[config.mk]
export PLATFORM = ihp-sg13g2
export DESIGN_NAME = inst_fetch_unit
export DESIGN_NICKNAME = d
export VERILOG_FILES = /design/src/rtl/inst_fetch_unit.sv
export SDC_FILE = /design/constraint.sdc
export NUM_CORES = 1
export LEC_CHECK = 0
export BUFFER_PORTS_ARGS = -buffer_cell sg13g2_buf_4
export CORE_MARGIN = 24
export CORE_UTILIZATION = 40
export CTS_CLUSTER_SIZE = 6
export DETAILED_ROUTE_END_ITERATION = 16
export SLEW_MARGIN = 20
export SYNTH_ARGS = -nofsm -noshare
export SYNTH_HDL_FRONTEND = slang
export SYNTH_SLANG_ARGS = --single-unit
[constraint.sdc]
create_clock -name clk -period 1.5 [get_ports clk]
set_input_delay 0.3 -clock clk [delete_from_list [all_inputs] [get_ports clk]]
set_output_delay 0.3 -clock clk [all_outputs]
set_load 0.01 [all_outputs]
[src/rtl/inst_fetch_unit.sv]
// inst_fetch_unit: PC generation, instruction memory requests, buffering and decoder handshake with redirect flush.
module inst_fetch_unit #(
  parameter int XLEN = 32,
  parameter logic [XLEN-1:0] RESET_PC = '0,
  parameter int BUF_DEPTH = 2
) (
  input  logic            clk,
  input  logic            rstn,
  output logic            mem_req_valid,
  output logic [XLEN-1:0] mem_req_addr,
  input  logic            mem_req_ready,
  input  logic            mem_rsp_valid,
  input  logic [31:0]     mem_rsp_data,
  input  logic            redirect_valid,
  input  logic [XLEN-1:0] redirect_pc,
  output logic            dec_valid,
  output logic [31:0]     dec_inst,
  output logic [XLEN-1:0] dec_pc,
  input  logic            dec_ready
);
  localparam int PW = BUF_DEPTH > 1 ? $clog2(BUF_DEPTH) : 1;
  localparam int CW = $clog2(BUF_DEPTH + 1);
  typedef enum logic [1:0] {IDLE, FETCH, STALL} state_t;
  state_t state, state_n;
  logic [XLEN-1:0] fetch_pc;
  // live counts only in-flight requests whose responses will be kept; stale ones sit in drop_cnt
  logic [CW-1:0] count, live, count_n, live_n;
  logic [7:0] drop_cnt, drop_n;
  logic [PW-1:0] rd, wr, tq_rd, tq_wr;
  logic [31:0] buf_inst [BUF_DEPTH];
  logic [XLEN-1:0] buf_pc [BUF_DEPTH];
  logic [XLEN-1:0] tq_pc [BUF_DEPTH];
  logic req_acc, rsp_any, rsp_drop, rsp_keep, pop;
  function automatic logic [PW-1:0] inc(input logic [PW-1:0] p);
    return (p == PW'(BUF_DEPTH - 1)) ? '0 : p + PW'(1);
  endfunction
  assign mem_req_valid = (state == FETCH) && !redirect_valid;
  assign mem_req_addr = fetch_pc;
  assign dec_valid = count != '0;
  assign dec_inst = dec_valid ? buf_inst[rd] : '0;
  assign dec_pc = dec_valid ? buf_pc[rd] : '0;
  assign req_acc = mem_req_valid && mem_req_ready;
  // responses with nothing outstanding (e.g. left over from before a reset) are ignored
  assign rsp_any = mem_rsp_valid && (live != '0 || drop_cnt != '0);
  assign rsp_drop = rsp_any && drop_cnt != '0;
  assign rsp_keep = rsp_any && drop_cnt == '0 && !redirect_valid;
  assign pop = dec_valid && dec_ready && !redirect_valid;
  always_comb begin
    live_n = redirect_valid ? '0 : live + CW'(req_acc) - CW'(rsp_any && drop_cnt == '0);
    drop_n = redirect_valid ? drop_cnt + 8'(live) - 8'(rsp_any) : drop_cnt - 8'(rsp_drop);
    count_n = redirect_valid ? '0 : count + CW'(rsp_keep) - CW'(pop);
    state_n = (state == IDLE || ({1'b0, count_n} + {1'b0, live_n}) < (CW+1)'(BUF_DEPTH)) ? FETCH : STALL;
  end
  always_ff @(posedge clk or negedge rstn)
    if (!rstn) begin
      state <= IDLE;
      fetch_pc <= RESET_PC;
      count <= '0;
      live <= '0;
      drop_cnt <= '0;
      rd <= '0;
      wr <= '0;
      tq_rd <= '0;
      tq_wr <= '0;
    end else begin
      state <= state_n;
      count <= count_n;
      live <= live_n;
      drop_cnt <= drop_n;
      fetch_pc <= redirect_valid ? redirect_pc & ~XLEN'(3) : req_acc ? fetch_pc + XLEN'(4) : fetch_pc;
      rd <= redirect_valid ? '0 : pop ? inc(rd) : rd;
      wr <= redirect_valid ? '0 : rsp_keep ? inc(wr) : wr;
      tq_rd <= redirect_valid ? '0 : rsp_keep ? inc(tq_rd) : tq_rd;
      tq_wr <= redirect_valid ? '0 : req_acc ? inc(tq_wr) : tq_wr;
    end
  always_ff @(posedge clk) begin
    if (rsp_keep) begin
      buf_inst[wr] <= mem_rsp_data;
      buf_pc[wr] <= tq_pc[tq_rd];
    end
    if (req_acc) tq_pc[tq_wr] <= fetch_pc;
  end
endmodule

==> results of run 1 <==
[worst max-delay path: cells and delay by family, from the launching register on]
| kind | cells | cell delay [ns] |
|---|---|---|
| buffers and inverters | 4 | 0.41 |
| DFF | 1 | 0.21 |
| AOI/OAI and AO/OA | 1 | 0.10 |
| and+or+nand+nor | 1 | 0.09 |
[metrics by stage]
step | setup TNS, ns | setup WS (ns) | hold WS [ns]
after floorplan | 0 | 0.0716 | 0.263
after global placement | -0.163 | -0.0483 | 0.272
after detailed placement | -0.168 | -0.0458 | 0.276
after CTS | 0 | 0.00722 | 0.131
after global routing | -0.00285 | -0.00285 | 0.128
final | 0 | 0.0906 | 0.160
[worst max-delay path by stage]
stage / to / slack (ns) / depth (start not counted)
final: dec_inst[6] / 0.09 / 6
after floorplan: mem_req_addr[30]$_DFFE_PN0P_ / 0.07 / 8
after global placement: mem_req_addr[27]$_DFFE_PN0P_ / -0.05 / 10
after global routing: buf_pc[0][29]$_DFFE_PP_ / -0.003 / 7
after detailed placement: mem_req_addr[18]$_DFFE_PN0P_ / -0.05 / 10
after CTS: dec_pc[21] / 0.007 / 6
[cell type report]
class | instances | share of cell area
Inverter | 12 | 0.00245
Timing Repair Buffer | 324 | 0.150
Tie cell | 188 | 0.0512
Multi-Input combinational cell | 719 | 0.293
Sequential cell | 232 | 0.427
Clock inverter | 1 | 0.000272
Clock buffer | 49 | 0.0760
[cell families after synthesis]
| group | count (synthesis) |
|---|---|
| XOR/XNOR | 44 |
| other | 2 |
| multiplexers | 127 |
| AO/OA/AOI/OAI | 202 |
| flip-flops | 232 |
| buffers and inverters | 101 |
| AND/OR/NAND/NOR | 346 |
[power by group]
part           switching [mW]  internal [mW]
logic                    1.18           1.53
clock network            2.00           4.30
registers               0.612           10.8
[what timing repair did]
item                                    CTS  global route
pin swaps                                 0             5
gates cloned                              0             0
gates resized for setup                  21            54
setup buffers                             0             5
endpoints found under the hold margin     0             0
hold buffers                              0             0
endpoints found under the setup margin   57           165
[state kept, by name, summed over array words and instances, names as in the netlist]
register and cells:
buf_inst 64, buf_pc 60, tq_pc 60, mem_req_addr 30, drop_cnt 8, count 2
live 2, state 2, rd 1, tq_rd 1, tq_wr 1, wr 1
[metal layers]
metal / vias to the layer above / track usage
Metal1: 4477 / -
Metal2: 3487 / 0.158
Metal3: 59 / 0.117
Metal4: 2 / 0
Metal5: - / 0
[cells in the final DEF (no fill, tap or decap), types with 33 or more instances in the layout]
| cell | count |
|---|---|
| sg13g2_buf_16 | 40 |
| sg13g2_buf_2 | 33 |
| sg13g2_nand2_1 | 169 |
| sg13g2_a21oi_1 | 82 |
| sg13g2_nor2b_1 | 33 |
| sg13g2_dfrbpq_1 | 228 |
| sg13g2_buf_4 | 181 |
| sg13g2_buf_1 | 93 |
| sg13g2_mux2_1 | 127 |
| sg13g2_tiehi | 184 |
| sg13g2_nand2b_1 | 66 |
| sg13g2_o21ai_1 | 93 |
==> flow_summary.ini, run 1 <==
[critical_path]
timing.critical_path.from_type = register
r2r_slack_ns = 0.09
crit_fanout = 8
timing.critical_path.cells = buf_8 -> buf_8 -> buf_2 -> nand2b_1 -> a21oi_1 -> buf_4
cp_data_arrival_time_ns = 1.11
r2r.worst_path.cells = 7
worst_setup_path_end_kind = output pin
critical_path.max_stage_delay_ns = 0.21
required_worst_endpoint_ns = 1.20
critical_path_class = reg -> out
cpMaxStageDelayCell = sg13g2_dfrbpq_2
worstSetupStartpoint = rd$_DFFE_PN0P_
timing.rr.start = drop_cnt[4]$_DFF_PN0_
critical-path-top-cell-by-count = sg13g2_buf_8
crit_reg_reg_endpoint = buf_inst[0][15]$_DFFE_PP_

[place]
dp_cells = 1470
finalWeightedCongestion = 0.534
dpl.hpwl_um = 29800
place_area_um2 = 24200
port_buffers = 161

[grt]
gr-total-overflow = 0
vias_in_the_first_global_route = 8655
initial_antenna_violation_count = 0
track_usage = 0.0679
grt_pass1_wl_um = 58500
grt_max_degree = 9

[floorplanning]
start_util = 0.408
floorplan_row_count = 58
core-area_um2 = 48800
die-width_um = 271
i_o_pins = 168
dieArea_um2 = 73500
tapCellCount = 0
die_h_um = 271

[clock_network]
cts-buffers-inserted = 48
clk_root_buffer_cell = sg13g2_buf_8
clock_latency_ns = 0.30
clock-sinks = 232
clkTransAtPathRegs_ns = 0.02
cts-htree-levels = 3
clockBufferDepth = 3
cts_tree = done

[final_layout]
final_area_um2 = 26600
area.growth.synth_to_final_pct = 33.7
area_of_the_multi_input_gates_um2 = 7810
final_cell_count_no_fill = 1525
final_layout_size_suffix_gt1_frac = 0.203
finish.net_count = 1595
fillCellCount = 2632
end_of_flow_core_utilization = 0.546
area.sequential_um2 = 11400
diodes = 0

[yosys]
synth_top_area_share = 0.570
yosys_most_used_dff = sg13g2_dfrbpq_1
yosysSeqAreaShare = 0.570
yosys.cell_types.count = 31
synthXorXnorAreaFrac = 0.0321
netlist.top_cell.by_area = sg13g2_dfrbpq_1
netlist_area_um2 = 19900
yosys.area_share.simple = 0.146
mux_contribution_to_synthesized_area = 0.116
postSynthRegisterBits = 232
yosys.cell_count.top_type = sg13g2_dfrbpq_1
dominant_combinational_cell_family_by_area_after_synthesis = simple AND/OR/NAND/NOR gates
synth.area.top_cells = sg13g2_dfrbpq_1, sg13g2_mux2_1, sg13g2_nand2_1
syn_inst = 1054
synth_common_cells = sg13g2_dfrbpq_1, sg13g2_nand2_1, sg13g2_mux2_1, sg13g2_a21oi_1, sg13g2_o21ai_1
post_synth.cell_area_avg_um2 = 18.9
number_of_synthesis_warnings = 1
synth_compound_gate_area_share = 0.0929

[hold_path]
min-delay-start = redirect_pc[8]
timing.hold.worst_path_depth = 3
hold_path_end = mem_req_addr[8]$_DFFE_PN0P_
hold_path_class = in -> reg

[routing]
drt_wl_total_um = 38200
metal4_wirelength_um = 242
drt_first_pass_iters = 4
drt.antenna.violating_nets = 0
wl_metal2_um = 19800
dr_vias = 8025
drt-initial-drc-count = 308
detail_route.drc_violations = 0
routed.top_layer = Metal5
post_drt_wl_per_cell_um = 25.0
vias_per_cell = 5.26
metal3WireLength_um = 18100

[sta]
relSlewSlack = 0.910
hold_vio_cnt_final = 0
drv_slew = 0
transition_time_at_the_pin_with_the_least_slew_margin_ns = 0.226
fin_worst_skew_ns = 0.00889
setup_viol = 0
fin_crit_ns = 1.41
fmax_mhz = 710
final.period_utilization = 0.940
fanout_violations = 0

[power_and_ir_drop]
finalPower_mw = 20.4
max-vdd-ir-drop_mv = 12.3
static-leakage-power_nw = 1580
p_per_area_nw_per_um2 = 767

[flow_run]
cap_viol_max_count = 0

[status]
result_of_the_run = complete, no violations
Power figures use the tool's default switching activity.
==> run 2: changes to the inputs <==
--- a/config.mk
+++ b/config.mk
@@ -8,8 +8,9 @@
 export BUFFER_PORTS_ARGS = -buffer_cell sg13g2_buf_4
 export CORE_MARGIN = 24
 export CORE_UTILIZATION = 40
-export CTS_CLUSTER_SIZE = 6
+export CTS_CLUSTER_SIZE = 8
 export DETAILED_ROUTE_END_ITERATION = 16
+export SETUP_SLACK_MARGIN = 0.15
 export SLEW_MARGIN = 20
 export SYNTH_ARGS = -nofsm -noshare
 export SYNTH_HDL_FRONTEND = slang
==> run 2 against run 1 <==
Net effect:
- non-clock buffer count is 42 higher
- global-route usage is 0.21 points higher
- fmax is 0.65% lower
- die area stayed put
- register-to-register slack hardly changed
- hold slack better by 0.012 ns
- cell count is 2.2% higher
- critical endpoint is now dec_inst[19]
- largest power group unchanged
- highest routed layer is now Metal4
==> flow_summary.ini, run 2 (synthesis results as in run 1) <==
[routing]
metal3WireLength_um = 18500
detail_route.drc_violations = 0
post_drt_wl_per_cell_um = 26.3
drt-initial-drc-count = 296
wl_metal2_um = 22100
dr_vias = 8183
drt_first_pass_iters = 4
drt.antenna.violating_nets = 0
drt_wl_total_um = 40900
metal4_wirelength_um = 401
vias_per_cell = 5.25

[flow_run]
cap_viol_max_count = 0

[final_layout]
final_layout_size_suffix_gt1_frac = 0.284
largest_register_ff_count = 64
area.growth.synth_to_final_pct = 49.6
area_of_the_multi_input_gates_um2 = 8260
layout_top_registers = buf_inst (64), buf_pc (60), tq_pc (60)
fillCellCount = 2377
end_of_flow_core_utilization = 0.610
layout_common_cells = sg13g2_dfrbpq_1, sg13g2_tiehi, sg13g2_mux2_1, sg13g2_nand2_1, sg13g2_buf_4
diodes = 0
finish.net_count = 1627
mostFrequentLayoutCell = sg13g2_dfrbpq_1
registers.top_by_ff_count = buf_inst
area.sequential_um2 = 11400
final_area_um2 = 29800

[place]
place_area_um2 = 24300
dpl.hpwl_um = 29900
finalWeightedCongestion = 0.546
port_buffers = 161

[critical_path]
cp_data_arrival_time_ns = 1.12
r2r.worst_path.cells = 9
r2r_slack_ns = 0.09
crit_reg_reg_endpoint = mem_req_addr[28]$_DFFE_PN0P_
timing.rr.start = mem_req_addr[23]$_DFFE_PN0P_
critical_path_class = reg -> out
required_worst_endpoint_ns = 1.20
critical-path-top-cell-by-count = sg13g2_buf_16
cpMaxStageDelayCell = sg13g2_dfrbpq_2
critical_path.max_stage_delay_ns = 0.25
timing.critical_path.cells = buf_16 -> buf_16 -> buf_16 -> nand2b_1 -> a21oi_2 -> buf_8
timing.critical_path.from_type = register
crit_fanout = 7
worst_setup_path_end_kind = output pin

[hold_path]
hold_path_end = mem_req_addr[23]$_DFFE_PN0P_
timing.hold.worst_path_depth = 3
min-delay-start = redirect_pc[23]
hold_path_class = in -> reg

[status]
result_of_the_run = complete, no violations

[sta]
drv_slew = 0
fanout_violations = 0
hold_vio_cnt_final = 0
setup_viol = 0
grt_setup_unrepaired = yes
transition_time_at_the_pin_with_the_least_slew_margin_ns = 0.264
fin_crit_ns = 1.42
fmax_mhz = 705
final.period_utilization = 0.946
relSlewSlack = 0.895
fin_worst_skew_ns = 0.00570
fin_hold_ws_ns = 0.173

[floorplanning]
die_h_um = 271
floorplan_row_count = 58
start_util = 0.408
dieArea_um2 = 73500
i_o_pins = 168
tapCellCount = 0
die-width_um = 271
core-area_um2 = 48800

[power_and_ir_drop]
switchingPower_mw = 3.72
switching_share_of_power = 0.190
max-vdd-ir-drop_mv = 9.66
p_comb_frac = 0.145
sequential_power_share = 0.583
clkPwrFrac = 0.272
finalPower_mw = 19.6
p_per_area_nw_per_um2 = 659
p_int_mw = 15.9
static-leakage-power_nw = 1480

[grt]
track_usage = 0.0700
grt_max_degree = 9
vias_in_the_first_global_route = 8691
grt_pass1_wl_um = 59600
initial_antenna_violation_count = 0
gr-total-overflow = 0

[clock_network]
clkTransAtPathRegs_ns = 0.02
number_of_buffers_inserted_for_hold_repair_after_clock_tree_synthesis = 0
cts_tree = done
cts-buffers-inserted = 38
clk_root_buffer_cell = sg13g2_buf_8
clockBufferDepth = 3
clock-sinks = 232
clock_latency_ns = 0.29
cts-htree-levels = 3
## run 2: cell count changes in the layout (fill, tap and decap cells not counted), sizes merged
cell  delta
inv      -1
buf     +34
## run 2: repair_timing
item / 4_1_cts / 5_1_grt
setup buffers: 19 / 29
resized for setup: 157 / 239
endpoints found under the setup margin: 189 / 197
pin swaps: 36 / 92
cloned: 0 / 0
## run 2: per-stage QoR
stage / TNS, ns / setup slack [ns] / std cells
final: 0 / 0.0814 / 1558
after global routing: -0.138 / -0.0372 / 1558
after CTS: 0 / 0.104 / 1529
after detailed placement: -0.269 / -0.0625 / 1469
after global placement: -0.0835 / -0.0470 / 1468
after floorplan: 0 / 0.145 / 1240
## run 2: area by class of cell
| type | count | area share |
|---|---|---|
| inverters | 12 | 0.00219 |
| clock buffers | 41 | 0.0558 |
| repair buffers | 366 | 0.237 |
| multi-input cells | 719 | 0.277 |
| flip-flops and latches | 232 | 0.382 |
| tie cells | 188 | 0.0458 |
## run 2: worst max-delay path: cells and delay by family, from the launching register on
family,cells,cell delay [ns]
buffers and inverters,4,0.38
flip-flops,1,0.25
AO/OA/AOI/OAI,1,0.11
AND/OR/NAND/NOR,1,0.09
## run 2: layer usage
metal | share of wire | GRT usage | vias up
Metal3 | 0.45 | 0.119 | 52
Metal5 | 0 | 0 | -
Metal4 | 0.0098 | 0 | 0
Metal1 | - | - | 4569
Metal2 | 0.54 | 0.165 | 3562
## run 2: power by group through the flow
| stage | Sequential, mW | Clock [mW] | Combinational (mW) |
|---|---|---|---|
| 5_1_grt | 11.6 | 5.65 | 3.16 |
| 4_1_cts | 11.4 | 5.43 | 2.75 |
| 3_5_place_dp | 11.5 | 0 | 2.64 |
| 2_1_floorplan | 11.3 | 0 | 1.98 |
| 3_3_place_gp | 11.5 | 0 | 2.58 |
| 6_report | 11.4 | 5.34 | 2.84 |
## run 2: worst max path at each step
stage	slack (ns)	cells past startpoint	end	start
floorplan	0.14	7	mem_req_addr[31]$_DFFE_PN0P_	mem_req_ready
global placement	-0.05	8	mem_req_addr[23]$_DFFE_PN0P_	mem_req_ready
detailed placement	-0.06	9	mem_req_addr[24]$_DFFE_PN0P_	mem_req_ready
CTS	0.10	5	dec_pc[10]	rd$_DFFE_PN0P_
global route	-0.04	8	mem_req_addr[31]$_DFFE_PN0P_	mem_req_addr[22]$_DFFE_PN0P_
finish	0.08	6	dec_inst[19]	rd$_DFFE_PN0P_
==> run 3: changes to the inputs <==
--- a/config.mk
+++ b/config.mk
@@ -10,6 +10,7 @@
 export CORE_UTILIZATION = 40
 export CTS_CLUSTER_SIZE = 8
 export DETAILED_ROUTE_END_ITERATION = 16
+export REMOVE_ABC_BUFFERS = 1
 export SETUP_SLACK_MARGIN = 0.15
 export SLEW_MARGIN = 20
 export SYNTH_ARGS = -nofsm -noshare
==> constraint.sdc (replaced) <==
create_clock -name clk -period 1.3 [get_ports clk]
set_input_delay 0.26 -clock clk [delete_from_list [all_inputs] [get_ports clk]]
set_output_delay 0.26 -clock clk [all_outputs]
set_load 0.01 [all_outputs]
==> run 3 against run 2 <==
Net effect:
- the run now ends with negative setup slack unresolved
- global-route usage increased by 0.11 points
- setup slack lost 0.14 ns
- sequential power is 15% higher
- clock skew up 0.0011 ns
- die area unchanged
- clock power increased by 16%
- critical path depth did not move
- non-clock buffer count rose by 47
==> flow_summary.ini, run 3 (synthesis results as in run 1) <==
[place]
dp_cells = 1510
finalWeightedCongestion = 0.546
dpl.hpwl_um = 30400
port_buffers = 161
place_area_um2 = 24800

[sta]
final.period_utilization = 1.04
transition_time_at_the_pin_with_the_least_slew_margin_ns = 0.255
hold_vio_cnt_final = 0
fin_crit_ns = 1.35
fin_worst_skew_ns = 0.00677
fanout_violations = 0
drv_slew = 0
grt_setup_unrepaired = yes
fmax_mhz = 738
setup_viol = 54
final.setup.worst_slack_ns = -0.0542
relSlewSlack = 0.898

[clock_network]
cts-htree-levels = 3
clkTransAtPathRegs_ns = 0.02
clockBufferDepth = 3
cts_tree = done
clock_latency_ns = 0.29
clock-sinks = 232
clk_root_buffer_cell = sg13g2_buf_8
cts-buffers-inserted = 38

[critical_path]
cp.buffers_inverters = 4
crit_fanout = 7
crit_family = buffers and inverters
timing.critical_path.from_type = register
critical_path.max_stage_delay_ns = 0.22
critical_path_class = reg -> out
timing.critical_path.cells = buf_16 -> buf_16 -> buf_8 -> nand2b_1 -> a21oi_2 -> buf_8
cp_data_arrival_time_ns = 1.09
cpMaxStageDelayCell = sg13g2_dfrbpq_2
worst_setup_path_end_kind = output pin
required_worst_endpoint_ns = 1.04

[routing]
metal3WireLength_um = 18300
post_drt_wl_per_cell_um = 25.5
dr_vias = 8312
drt.antenna.violating_nets = 0
drt_wl_total_um = 40900
drt-initial-drc-count = 348
drt_first_pass_iters = 4
wl_metal2_um = 22400
routed.top_layer = Metal4
vias_per_cell = 5.18
metal4_wirelength_um = 258
detail_route.drc_violations = 0

[final_layout]
final_area_um2 = 30400
final_cell_count_no_fill = 1605
fillCellCount = 2352
area.growth.synth_to_final_pct = 52.6
registers.top_by_ff_count = buf_inst
diodes = 0
end_of_flow_core_utilization = 0.623
mostFrequentLayoutCell = sg13g2_dfrbpq_1
area_of_the_multi_input_gates_um2 = 8240
largest_register_ff_count = 64
final_layout_size_suffix_gt1_frac = 0.285
area.sequential_um2 = 11400
layout_common_cells = sg13g2_dfrbpq_1, sg13g2_tiehi, sg13g2_nand2_1, sg13g2_mux2_1, sg13g2_buf_1
finish.net_count = 1674
layout_top_registers = buf_inst (64), buf_pc (60), tq_pc (60)

[grt]
vias_in_the_first_global_route = 8856
gr-total-overflow = 0
initial_antenna_violation_count = 0
grt_max_degree = 9
grt_pass1_wl_um = 61100
track_usage = 0.0711

[power_and_ir_drop]
switchingPower_mw = 4.35
static-leakage-power_nw = 1450
p_comb_frac = 0.161
p_per_area_nw_per_um2 = 758
switching_share_of_power = 0.189
sequential_power_share = 0.570
max-vdd-ir-drop_mv = 13.0
clkPwrFrac = 0.268
p_int_mw = 18.7

[floorplanning]
tapCellCount = 0
die-width_um = 271
die_h_um = 271
i_o_pins = 168
dieArea_um2 = 73500
start_util = 0.408
core-area_um2 = 48800
floorplan_row_count = 58

[status]
violations_in_the_final_reports = negative setup slack
result_of_the_run = finished with violations

[flow_run]
cap_viol_max_count = 0

[hold_path]
hold_path_class = in -> reg
-- run 3: final timing paths --
| kind | start | to | slack, ns | cells past startpoint |
|---|---|---|---|---|
| max | rd$_DFFE_PN0P_ | dec_inst[18] | -0.05 | 6 |
| max in group asynchronous | rstn | mem_req_addr[12]$_DFFE_PN0P_ | 0.71 | 3 |
| min in group asynchronous | rstn | mem_req_addr[2]$_DFFE_PN0P_ | 0.19 | 1 |
| min | redirect_pc[16] | mem_req_addr[16]$_DFFE_PN0P_ | 0.14 | 3 |
| max reg2reg | mem_req_addr[6]$_DFFE_PN0P_ | mem_req_addr[18]$_DFFE_PN0P_ | -0.05 | 8 |
| min reg2reg | buf_pc[1][16]$_DFFE_PP_ | buf_pc[1][16]$_DFFE_PP_ | 0.28 | 2 |
-- run 3: power groups by stage --
stage | Sequential [mW] | Clock (mW) | Combinational, mW
2_1_floorplan | 13.1 | 0 | 2.18
3_3_place_gp | 13.2 | 0 | 3.11
3_5_place_dp | 13.2 | 0 | 3.18
4_1_cts | 13.1 | 6.28 | 3.33
5_1_grt | 13.3 | 6.54 | 4.13
6_report | 13.1 | 6.19 | 3.72
-- run 3: worst min-delay path, stage by stage --
cell and delay (ns):
sg13g2_buf_4 0.06, sg13g2_nand2_1 0.03, sg13g2_o21ai_1 0.04
-- run 3: area by class of cell --
class | count | area share
flip-flops and latches | 232 | 0.374
tie cells | 188 | 0.0449
inverters | 12 | 0.00257
clock buffers | 41 | 0.0547
repair buffers | 413 | 0.253
multi-input cells | 719 | 0.271
-- run 3: layer usage --
metal,vias up,global-route usage
Metal5,-,0
Metal4,0,0.000589
Metal1,4667,-
Metal3,36,0.120
Metal2,3609,0.168
-- run 3: what timing repair did --
item / 4_1_cts / 5_1_grt
endpoints found under the setup margin: 228 / 273
setup buffers: 25 / 29
cloned: 0 / 0
pin swaps: 81 / 49
gates resized for setup: 256 / 152
hold buffers: 0 / 0
-- run 3: stage by stage --
step | power (mW) | setup slack [ns] | hold slack, ns | setup TNS [ns]
floorplan | 15.3 | -2.12 | 0.263 | -255.16
global placement | 16.3 | -0.218 | 0.273 | -5.53
detailed placement | 16.4 | -0.242 | 0.276 | -8.26
CTS | 22.8 | -0.0446 | 0.106 | -1.49
global route | 24.0 | -0.152 | 0.100 | -17.94
finish | 23.1 | -0.0542 | 0.136 | -1.14
